## src/rtl/eth_frame_tx.sv

```systemverilog
// Ethernet frame generator: buffers one payload from a valid/ready byte stream, then
// emits preamble, SFD, MACs, length, payload and a 4-byte LRC FCS one byte per cycle.
module eth_frame_tx #(
    parameter logic [47:0] DEST_MAC_ADDR = 48'h00_0a_95_9d_68_16,
    parameter logic [47:0] SRC_MAC_ADDR  = 48'h02_00_00_00_00_01,
    parameter int          MAX_PAYLOAD   = 64,
    parameter int          IFG_CYCLES    = 4
) (
    input  logic       clk,
    input  logic       rst,
    input  logic [7:0] in_data,
    input  logic       in_valid,
    input  logic       in_last,
    output logic       in_ready,
    input  logic       bad_fcs,
    input  logic       sink_ready,
    output logic [7:0] tx_data,
    output logic       tx_start,
    output logic       busy,
    output logic       tx_done,
    output logic       trunc
);

    localparam int AW = $clog2(MAX_PAYLOAD);
    localparam int CW = AW + 1;

    function automatic logic [7:0] mac_sum(input logic [47:0] mac);
        logic [7:0] s;
        s = 8'd0;
        for (int i = 0; i < 6; i++) s = s + mac[8*i +: 8];
        return s;
    endfunction

    function automatic logic [7:0] mac_byte(input logic [47:0] mac, input logic [2:0] idx);
        logic [47:0] sh;
        sh = mac << {idx, 3'b000};
        return sh[47:40];
    endfunction

    localparam logic [7:0] HDR_SUM = mac_sum(DEST_MAC_ADDR) + mac_sum(SRC_MAC_ADDR);

    typedef enum logic [3:0] {
        S_LOAD, S_WAIT, S_PRE, S_SFD, S_DST, S_SRC, S_LEN, S_PL, S_FCS, S_GAP
    } state_t;

    state_t        state, nxt_state;
    logic [15:0]   cnt, nxt_cnt;
    logic [CW-1:0] count;
    logic [CW-1:0] n;
    logic [15:0]   n16;
    logic [7:0]    sum;
    logic          bad_lat;
    logic [7:0]    mem [MAX_PAYLOAD];
    logic          xfer, full_xfer, close_xfer;
    logic [7:0]    fcs_byte, nxt_byte, s_total;

    assign in_ready   = (state == S_LOAD) && (count < CW'(MAX_PAYLOAD));
    assign xfer       = in_valid && in_ready;
    assign full_xfer  = xfer && (count == CW'(MAX_PAYLOAD - 1));
    assign close_xfer = xfer && (in_last || full_xfer);
    assign n16        = 16'(n);

    // LRC: two's complement of the byte sum over header-after-SFD and payload.
    assign s_total  = HDR_SUM + n16[15:8] + n16[7:0] + sum;
    assign fcs_byte = bad_lat ? ~(~s_total + 8'd1) : (~s_total + 8'd1);

    always_comb begin
        nxt_state = state;
        case (state)
            S_LOAD: if (close_xfer) nxt_state = S_WAIT;
            S_WAIT: if (sink_ready) nxt_state = S_PRE;
            S_PRE:  if (cnt == 16'd6) nxt_state = S_SFD;
            S_SFD:  nxt_state = S_DST;
            S_DST:  if (cnt == 16'd5) nxt_state = S_SRC;
            S_SRC:  if (cnt == 16'd5) nxt_state = S_LEN;
            S_LEN:  if (cnt == 16'd1) nxt_state = S_PL;
            S_PL:   if (cnt == n16 - 16'd1) nxt_state = S_FCS;
            S_FCS:  if (cnt == 16'd3) nxt_state = S_GAP;
            S_GAP:  if (cnt == 16'(IFG_CYCLES - 1)) nxt_state = S_LOAD;
            default: nxt_state = S_LOAD;
        endcase
        nxt_cnt = (nxt_state != state) ? 16'd0 : cnt + 16'd1;
    end

    // Output bytes are registered from the next state, so tx_data lines up with state.
    always_comb begin
        nxt_byte = 8'h00;
        case (nxt_state)
            S_PRE:   nxt_byte = 8'hAA;
            S_SFD:   nxt_byte = 8'hAB;
            S_DST:   nxt_byte = mac_byte(DEST_MAC_ADDR, nxt_cnt[2:0]);
            S_SRC:   nxt_byte = mac_byte(SRC_MAC_ADDR, nxt_cnt[2:0]);
            S_LEN:   nxt_byte = (nxt_cnt == 16'd0) ? n16[15:8] : n16[7:0];
            S_PL:    nxt_byte = mem[nxt_cnt[AW-1:0]];
            S_FCS:   nxt_byte = fcs_byte;
            default: nxt_byte = 8'h00;
        endcase
    end

    always_ff @(posedge clk or posedge rst) begin
        if (rst) begin
            state    <= S_LOAD;
            cnt      <= 16'd0;
            tx_data  <= 8'h00;
            tx_start <= 1'b0;
            busy     <= 1'b0;
            tx_done  <= 1'b0;
            trunc    <= 1'b0;
            count    <= '0;
            n        <= '0;
            sum      <= 8'h00;
            bad_lat  <= 1'b0;
        end else begin
            state    <= nxt_state;
            cnt      <= nxt_cnt;
            tx_data  <= nxt_byte;
            tx_start <= (state == S_WAIT) && (nxt_state == S_PRE);
            busy     <= (nxt_state != S_LOAD);
            tx_done  <= (state == S_FCS) && (nxt_state == S_GAP);
            trunc    <= full_xfer && !in_last;
            if (xfer) begin
                count <= count + CW'(1);
                sum   <= sum + in_data;
            end
            if (close_xfer) n <= count + CW'(1);
            if (state == S_WAIT && sink_ready) bad_lat <= bad_fcs;
            if (state == S_GAP && nxt_state == S_LOAD) begin
                count <= '0;
                sum   <= 8'h00;
            end
        end
    end

    // NOTE: the payload buffer has no reset; every byte read is written first in LOAD,
    // and a resettable array would cost a clear path on every entry.
    always_ff @(posedge clk) begin
        if (xfer) mem[count[AW-1:0]] <= in_data;
    end

endmodule

```

## config.mk

```make
export PLATFORM = ihp-sg13g2
export DESIGN_NAME = eth_frame_tx
export DESIGN_NICKNAME = d
export VERILOG_FILES = /design/src/rtl/eth_frame_tx.sv
export SDC_FILE = /design/constraint.sdc
export NUM_CORES = 1
export LEC_CHECK = 0
export ABC_AREA = 1
export BUFFER_PORTS_ARGS = -buffer_cell sg13g2_buf_2
export CORE_ASPECT_RATIO = 0.5
export CORE_MARGIN = 35
export CORE_UTILIZATION = 45
export CTS_CLUSTER_DIAMETER = 100
export DETAILED_ROUTE_END_ITERATION = 10
export SYNTH_ARGS = -nofsm -noshare
export SYNTH_HDL_FRONTEND = slang
export SYNTH_SLANG_ARGS = --single-unit
```

## constraint.sdc

```tcl
create_clock -name clk -period 4.15 [get_ports clk]
set_input_delay 0.415 -clock clk [delete_from_list [all_inputs] [get_ports clk]]
set_output_delay 0.415 -clock clk [all_outputs]
set_load 0.02 [all_outputs]
```

# Word level (Yosys, flattened, before mapping)

Memory sizes are Yosys's and may differ from the RTL's.
Cells that the tools add are included.

Register bits: 55
Memory bits (writable): 512
Input port bits: 14
Output and inout bits: 13
Memories kept: 1

Memory list:

| memory | words | bits a word | read ports | clocked after memory_dff | wr ports | line | RTL |
|---|---|---|---|---|---|---|---|
| mem    | 64    | 8           | 1          | 0                        | 1        | 53   | `logic [7:0] mem [MAX_PAYLOAD];` |

$add $sub $neg: 7
$lt $le $gt $ge: 1
Equality and inequality tests: 24
Shifts and indexed selects: 2
Multiplexer cells: 20
Bitwise operators: 2
Reduce and logical (&&, ||, !) cells: 16

Operators by type and width:

| kind                    | count |
|---|---|
| $pmux W8 S7             | 1 |
| $shl A36 B6 Y48 const A | 1 |
| $shl A42 B6 Y48 const A | 1 |
| $pmux W4 S10            | 1 |
| $mux W4                 | 9 |
| $eq A16 B3 Y1 const B   | 2 |
| $eq A4 B3 Y1 const B    | 8 |
| $mux W8                 | 3 |
| $mux W7                 | 3 |
| $add A16 B1 Y16 const B | 1 |
| $add A8 B8 Y8           | 2 |
| $eq A16 B1 Y1 const B   | 1 |
| $eq A16 B16 Y1          | 1 |
| $eq A16 B2 Y1 const B   | 1 |
| $eq A4 B2 Y1 const B    | 4 |
| $eq A4 B4 Y1 const B    | 4 |
| $logic_not A16 Y1       | 1 |
| $mux W16                | 1 |
| $not A8 Y8              | 2 |
| $logic_and A1 B1 Y1     | 9 |
| $add A8 B1 Y8 const B   | 1 |
| $add A8 B7 Y8 const A   | 1 |
| $logic_not A4 Y1        | 2 |
| $sub A7 B1 Y8 const B   | 1 |
| 10 further kinds        | 11 |

# Depth between registers and ports, before layout

Gate-level depths: netlist (run 1).

Depth in word-level cells: 13
Mapped depth: 31
Depth with buffers taken out: 28

# Worst setup path after synthesis (run 1)

No wires, ideal clock.

Path kind: flip-flop to flip-flop
Start point: reg n[0]
End point: reg tx_data[2]
Arrival: 2.071 ns
Data required time: 4.032 ns
Setup slack: 1.961 ns
Cell stages (with the launch flop): 28
Period minus slack after synthesis: 2.189 ns
Cells stage by stage: dfrbpq_1 -> buf_16 -> nor2_2 -> nand3_1 -> nor2_2 -> nand3_1 -> nand2_1 -> nand2_1 -> nor2b_2 -> nand2_2 -> nand2_2 -> nand3_1 -> buf_4 -> nand2_1 -> nand2_2 -> nand3_1 -> buf_8 -> buf_16 -> buf_16 -> buf_16 -> o21ai_1 -> a21oi_2 -> nor2_2 -> nand2_1 -> nand3_1 -> nand2_2 -> nand2_2 -> nand2_2

Word-level cells in the longest chain between the ends: 9
Elaborated cells between the ends (all ways): 25
Classes of those cells: add/sub (4); eq/ne (9); shift (2); mux (6); bitwise (2); reduce/logical (1); memory (1)

Ends and longest elaborated chain:

| item                                                   | line | RTL |
|---|---|---|
| from (decl)                                            | 49   | `logic [CW-1:0] n;` |
| from (signal assigned)                                 | 125  | `if (close_xfer) n <= count + CW'(1);` |
| $sub A7 B1 Y8 (*)                                      | 77   | `S_PL: if (cnt == n16 - 16'd1) nxt_state = S_FCS;` |
| $eq A16 B16 Y1 (*)                                     | 77   |  |
| $mux W4 (*)                                            | 77   |  |
| $pmux W4 S10 (*)                                       | 69   | `case (state)` |
| via nxt_state[0]                                       | 46   | `state_t state, nxt_state;` |
| branches (longest 4 deep; another with $mem_v2 Z64 W8) | --   |  |
| $pmux W8 S7 (*)                                        | 88   | `case (nxt_state)` |
| via nxt_byte[2]                                        | 55   | `logic [7:0] fcs_byte, nxt_byte, s_total;` |
| to (signal assigned)                                   | 116  | `tx_data <= nxt_byte;` |
| to (decl)                                              | 17   | `output logic [7:0] tx_data,` |

Mark *: on every way through the listed nets, which the timed path passes.
A chain may end at the register's enable or synchronous reset.

# Final worst setup path (run 1)

Start point: reg cnt[0]
End point: reg tx_data[0]

Word-level cells in the longest chain between the ends: 8
Elaborated cells between the ends (all ways): 29
Classes of those cells: add/sub (1); eq/ne (13); shift (2); mux (11); reduce/logical (1); memory (1)

Ends and longest elaborated chain:

| item                                                   | line | RTL |
|---|---|---|
| from (decl)                                            | 47   | `logic [15:0] cnt, nxt_cnt;` |
| from (signal assigned)                                 | 115  | `cnt <= nxt_cnt;` |
| branches (longest 7 deep; another with $mem_v2 Z64 W8) | --   |  |
| $pmux W8 S7 (*)                                        | 88   |  |
| via nxt_byte[0]                                        | 55   |  |

Marks and branches as above.

==> out/results.ini, run 1 <==
[run_status]
status = finished, violations left
violations = fanout limit

[cts]
clock_path_buffers = 3
cts_setup_buffers = 0
cts_root_buffer = buf_16
holdBufCountCts = 0
clk_latency_ns = 0.33
htreeDepth = 4
clock-sinks = 567
cts_resized = 0
clk_pin_slew_ns = 0.03
cts-buffers-inserted = 88
cts_tree = built

[cells_and_area]
n_antenna_cell = 0
fill_cells = 6822
nNetsFinal = 4290
regArea_mm2 = 0.02778
area_growth_pct = 12.63
multi_input_area_mm2 = 0.02200
drive_gt1_share_pct = 7.330

[critical_path]
crit_path_cell_trace = buf_1 -> nand2_2 -> nor2_1 -> nor2_1 -> nor2_1 -> nand2_1 -> nor2_2 -> nand3_1 -> xnor2_1 -> nor2_2 -> o21ai_1 -> buf_1 -> inv_2 -> buf_1 -> a21oi_1 -> o21ai_1 -> nand3_1 -> nand2_1 -> nand2_1 -> nand2_2 -> nand2_2
startpoint_type = flip-flop
worstPathArrival_ns = 3.74
crit_required_ns = 4.36
crit_fanout = 8
crit_buf_inv = 4
slowest_delay_ns = 0.36
slowest_stage = o21ai_1
critPathTopFamily = simple AND/OR/NAND/NOR gates
end_kind = flip-flop
critPathKind = reg2reg

[placement]
dp_hpwl_um = 95300
place_congestion = 0.4922
portBuffers = 26

[grt]
grt_use_total_pct = 8.617
gr-total-overflow = 0
grt_pass1_vias = 25200
grt_max_degree = 17
antenna_found_initial = 0
grt_pass1_wl_um = 183200

[synthesis]
syn_area_per_cell_um2 = 15.29
synthCells = 3597
yosys_warnings = 1
ys_ff_latch = 567
ys.flop_type = dfrbpq_1
ys_types = 32
ys_seq_area_share_pct = 50.52
netlist_area_mm2 = 0.05498

[timing]
worst_pin_slew_ns = 1.320
max_freq_mhz = 283.2
finalHoldViolCount = 0
fin_skew_ns = 0.01111
slew-limit-headroom_pct = 47.36
fin_crit_ns = 3.532
drv_fanout = 1
holdWs_ns = 0.2092
drv_slew = 0
rsz0062_at_grt = no
setup_viol = 0
finalSetupTns_ns = 0
min_period_over_period_pct = 85.10

[floorplan]
die_h_um = 317.2
dieArea_mm2 = 0.1790
dieWidth_um = 564.3
tapCellCount = 0
row_count = 64
pin_count = 27
initial_core_util_pct = 46.02
core_mm2 = 0.1195

[routing]
first_pass_iters = 5
ant_nets = 0
drc = 0
vias = 25080
drt-metal2-wl_um = 58280
wl_per_cell_um = 28.85
wl_um = 123600
viasPerCell = 5.855
wl_metal3_um = 61580
top_layer = Metal5
drt_iter0_markers = 1382
wl_metal4_um = 3712

[hold_path]
hold_class = in2reg

[power]
p_per_area_mw_per_mm2 = 204.7
leakage_nw = 3902
ir_drop_mv = 4.889

[job]
drv_cap = 0

[report_power, final]
part / internal (W) / switching, W
Sequential: 0.00737 / 0.000000992
Clock: 0.00339 / 0.00174
Combinational: 0.0000207 / 0.000152
Total: 0.0108 / 0.00189
[through the flow]
| step | worst slack, ns | instances | utilization (%) | total power, W | instance area, um2 |
|---|---|---|---|---|---|
| CTS | 0.6676 | 4284 | 51.83 | 0.01268 | 61930 |
| global route | 0.3331 | 4284 | 51.83 | 0.01290 | 61930 |
| floorplan | 1.961 | 4108 | - | 0.007529 | 58690 |
| detailed placement | 0.6833 | 4186 | 48.14 | 0.007592 | 57520 |
| global placement | 0.7080 | 4186 | 48.14 | 0.007592 | 57520 |
| finish | 0.6184 | 4284 | 51.83 | 0.01268 | 61930 |
[area by class of cell]
class / count / share of cell area [%]
Inverter: 160 / 1.441
Sequential cell: 567 / 44.85
Timing Repair Buffer: 418 / 5.071
Multi-Input combinational cell: 2529 / 35.52
Clock inverter: 1 / 0.008789
Clock buffer: 97 / 7.105
Tie cell: 512 / 6.000
[cell usage after synthesis (11+ instances only)]
master	n	area, um2
nand2_1	854	6198
o21ai_1	637	5779
dfrbpq_1	567	27780
nand3_1	242	2195
nand2b_1	239	2168
buf_1	227	1647
nor2_1	158	1147
inv_1	148	805.6
a21oi_1	109	988.8
buf_8	54	1274
nand2_2	53	577.0
nor2_2	42	457.2
xnor2_1	41	595.1
a21oi_2	39	566.1
buf_4	30	435.5
nor3_1	28	254.0
buf_16	19	861.8
nand2b_2	16	232.2
nor2b_1	13	117.9
inv_2	12	87.09
xor2_1	11	159.7
[registers in the layout (all words and copies together), names as in the netlist]
register  flops
trunc         1
tx_done       1
mem         512
busy          1
bad_lat       1
tx_start      1
state         4
sum           8
n             7
count         7
tx_data       8
cnt          16
[path summary, 6_finish.rpt]
path	slack [ns]	end	startpoint	depth (start not counted)
worst max-delay path	0.62	tx_data[0]$_DFF_PP0_	cnt[0]$_DFF_PP0_	21
worst min-delay path	0.21	trunc$_DFF_PP0_	in_last	2
worst max register to register	0.62	tx_data[0]$_DFF_PP0_	cnt[0]$_DFF_PP0_	21
worst min register to register	0.28	mem[48][1]$_DFFE_PP_	mem[48][1]$_DFFE_PP_	2
max in group asynchronous	3.17	tx_data[0]$_DFF_PP0_	rst	4
min in group asynchronous	0.34	sum[7]$_DFFE_PP0P_	rst	2
[placed cells by master, fill, tap and decap left out, types with 2 or more instances in the layout]
master    netlist  routed
o21ai_1       637     637
buf_8          54       2
buf_16         19      97
a21o_1          8       8
nor2_1        158     158
nand2_1       854     854
nor2b_2        10      10
nor2_2         42      42
buf_1         227     378
nand2b_1      239     239
nand3_1       242     242
a21oi_1       109     109
inv_1         148     149
xor2_1         11      11
buf_2          10      37
nand4_1        10      10
nand2_2        53      53
a22oi_1         2       2
and3_1          2       2
dfrbpq_1      567     567
nor3_2          5       5
and2_1          8       8
nand2b_2       16      16
tiehi           1     512
nor3_1         28      28
a21oi_2        39      39
inv_2          12      12
nor2b_1        13      13
xnor2_1        41      41
[kinds of logic after synthesis]
kind of cell    Yosys count  share of synthesized area, %
compound gates          795                         13.56
buf+inv                 500                         9.461
flops                   567                         50.52
simple gates           1682                         25.07
other cells               1                       0.01320
xor+xnor                 52                         1.373
[layer usage]
layer | vias to the layer above | GRT usage, %
Metal5 | - | 0
Metal4 | 8 | 0.1520
Metal3 | 564 | 15.97
Metal2 | 11620 | 18.53
Metal1 | 12900 | -
[worst register-to-register path, stage delays in order, from the launching register on]
cell and delay [ns]:
dfrbpq_1 0.27, buf_1 0.25, nand2_2 0.18, nor2_1 0.09, nor2_1 0.06, nor2_1 0.09
nand2_1 0.08, nor2_2 0.07, nand3_1 0.18, xnor2_1 0.15, nor2_2 0.22, o21ai_1 0.36
buf_1 0.28, inv_2 0.17, buf_1 0.25, a21oi_1 0.08, o21ai_1 0.25, nand3_1 0.13
nand2_1 0.07, nand2_1 0.07, nand2_2 0.04, nand2_2 0.05
(Power assumes the default switching activity.)
==> run 2: changes to the inputs <==
clock period = 3.3 ns   (was 4.15 ns; I/O delays follow)
==> run 2 against run 1 <==
Net effect:
- the flow still finishes with violations (fanout limit)
- first-iteration DRC count decreased by 15%
- flip-flop and latch count unchanged
- clock skew decreased by 0.0012 ns
- sequential share of layout area decreased by 0.55 points
- non-clock buffer count increased by 53
- cell area increased by 1.2%
- core utilization increased by 0.64 points
- global-route usage increased by 0.25 points
- die area unchanged
==> out/results.ini, run 2 (same netlist as run 1, synthesis figures left out) <==
[run_status]
violations = fanout limit
status = finished, violations left

[routing]
viasPerCell = 5.857  ; about the same
wl_um = 127300  ; +3.0%
drc = 0  ; unchanged
drt_iter0_markers = 1171  ; -15%
first_pass_iters = 5  ; unchanged
ant_nets = 0  ; unchanged
wl_per_cell_um = 29.36  ; +1.8%
vias = 25400  ; +1.3%

[timing]
min_period_over_period_pct = 95.13  ; +10 points
drv_fanout = 1  ; unchanged
layout_setup_ws_ns = 0.1608  ; -0.4576 ns
worst_pin_slew_ns = 0.8446  ; -0.4751 ns
setup_viol = 0  ; unchanged
slew-limit-headroom_pct = 66.31  ; +19 points
finalHoldViolCount = 0  ; unchanged
finalSetupTns_ns = 0  ; unchanged
fin_crit_ns = 3.139  ; -0.3924 ns
fin_skew_ns = 0.009915  ; -0.001200 ns
drv_slew = 0  ; unchanged
max_freq_mhz = 318.6  ; +12%

[grt]
grt_use_total_pct = 8.863  ; +0.25 points
grt_max_degree = 17  ; unchanged
gr-total-overflow = 0  ; unchanged
grt_pass1_wl_um = 187100  ; +2.2%
grt_pass1_vias = 25610  ; +1.6%
antenna_found_initial = 0  ; unchanged

[floorplan]
tapCellCount = 0  ; unchanged
die_h_um = 317.2  ; unchanged
pin_count = 27  ; unchanged
dieArea_mm2 = 0.1790  ; unchanged
core_mm2 = 0.1195  ; unchanged
initial_core_util_pct = 46.02  ; unchanged
row_count = 64  ; unchanged
dieWidth_um = 564.3  ; unchanged

[hold_path]
hold_class = in2reg

[cts]
clk_pin_slew_ns = 0.03  ; about the same
clk_latency_ns = 0.34  ; about the same
clock-sinks = 567  ; unchanged
clock_path_buffers = 3  ; unchanged
cts_tree = built
cts-buffers-inserted = 88  ; unchanged
htreeDepth = 4  ; unchanged
holdBufCountCts = 0  ; unchanged
cts_root_buffer = buf_16

[power]
power.switching_w = 0.002372  ; +25%
comb_power_share_pct = 1.4  ; about the same
p_clk_share_pct = 40.5  ; about the same
ir_drop_mv = 17.51  ; +260%
leakage_nw = 3856  ; -1.2%
p_per_area_mw_per_mm2 = 254.1  ; +24%
switching_share_pct = 14.89  ; -0.049 points
p_int_w = 0.01356  ; +26%
power_frac_seq_pct = 58.2  ; about the same

[cells_and_area]
fill_cells = 6814  ; -0.12%
n_antenna_cell = 0  ; unchanged
area_growth_pct = 14.03
nNetsFinal = 4343  ; +1.2%
fin_util_pct = 52.47  ; +0.64 points
largest_reg_flops = 512  ; unchanged
drive_gt1_share_pct = 8.785  ; +1.5 points
mostFrequentLayoutCells = nand2_1, o21ai_1, dfrbpq_1
final_common_cell = nand2_1

[critical_path]
path_common_cell = nand2_1
critPathTopFamily = simple AND/OR/NAND/NOR gates
slowest_delay_ns = 0.22  ; -0.14 ns
slowest_stage = nor2_1
startpoint_type = flip-flop
critPathKind = reg2reg
worstPathArrival_ns = 3.35  ; -0.39 ns
crit_required_ns = 3.51  ; -0.85 ns
end_kind = flip-flop
crit_buf_inv = 6  ; +2
crit_fanout = 8  ; unchanged

[placement]
place_congestion = 0.4938  ; +0.33%
dp_hpwl_um = 97780  ; +2.6%
portBuffers = 26  ; unchanged
place_ws_ns = 0.09534  ; -0.5880 ns

[job]
drv_cap = 0  ; unchanged

## run 2: final cells by class
class                           instances  area [um2]  share of cell area, %
Clock buffer                           97        4400                  7.018
Tie cell                              512        3716                  5.927
Inverter                              160       892.7                  1.424
Sequential cell                       567       27780                  44.30
Timing Repair Buffer                  471        3906                  6.230
Multi-Input combinational cell       2529       22000                  35.09
Clock inverter                          1       5.443               0.008682
## run 2: power groups by stage
| stage | logic (W) | clock network [W] | registers (W) |
|---|---|---|---|
| floorplan | 0.000127 | 0 | 0.00934 |
| detailed placement | 0.000207 | 0 | 0.00934 |
| CTS | 0.000208 | 0.00648 | 0.00927 |
| global placement | 0.000206 | 0 | 0.00934 |
| finish | 0.000220 | 0.00645 | 0.00927 |
| global route | 0.000247 | 0.00671 | 0.00926 |
## run 2: path summary, 6_finish.rpt
kind / from / end / slack [ns] / cells after the start
worst max-delay path: cnt[11]$_DFF_PP0_ / tx_data[5]$_DFF_PP0_ / 0.16 / 28
worst min-delay path: in_last / trunc$_DFF_PP0_ / 0.13 / 2
worst max register to register: cnt[11]$_DFF_PP0_ / tx_data[5]$_DFF_PP0_ / 0.16 / 28
min in group asynchronous: rst / cnt[13]$_DFF_PP0_ / 0.34 / 2
max in group asynchronous: rst / cnt[0]$_DFF_PP0_ / 2.09 / 5
worst min register to register: mem[48][4]$_DFFE_PP_ / mem[48][4]$_DFFE_PP_ / 0.28 / 2
## run 2: per-stage QoR
stage | hold WS, ns | std cells | power [W] | instance area (um2)
after global routing | 0.07116 | 4337 | 0.01622 | 62700
after global placement | 0.2750 | 4224 | 0.009548 | 58110
final | 0.1333 | 4337 | 0.01593 | 62700
after detailed placement | 0.2784 | 4224 | 0.009548 | 58110
after CTS | 0.04652 | 4322 | 0.01595 | 62520
after floorplan | 0.2655 | 4108 | 0.009469 | 58690
## run 2: repair_timing
item,in CTS,in global routing
endpoints found under the setup margin,0,8
setup buffers,0,15
gates resized for setup,0,5
## run 2: per-layer routing
layer	vias to the layer above	GRT usage [%]	wire (um)
Metal2	11750	18.40	57900
Metal1	13000	-	-
Metal5	-	0	172
Metal4	13	0.1611	4202
Metal3	641	16.95	65060
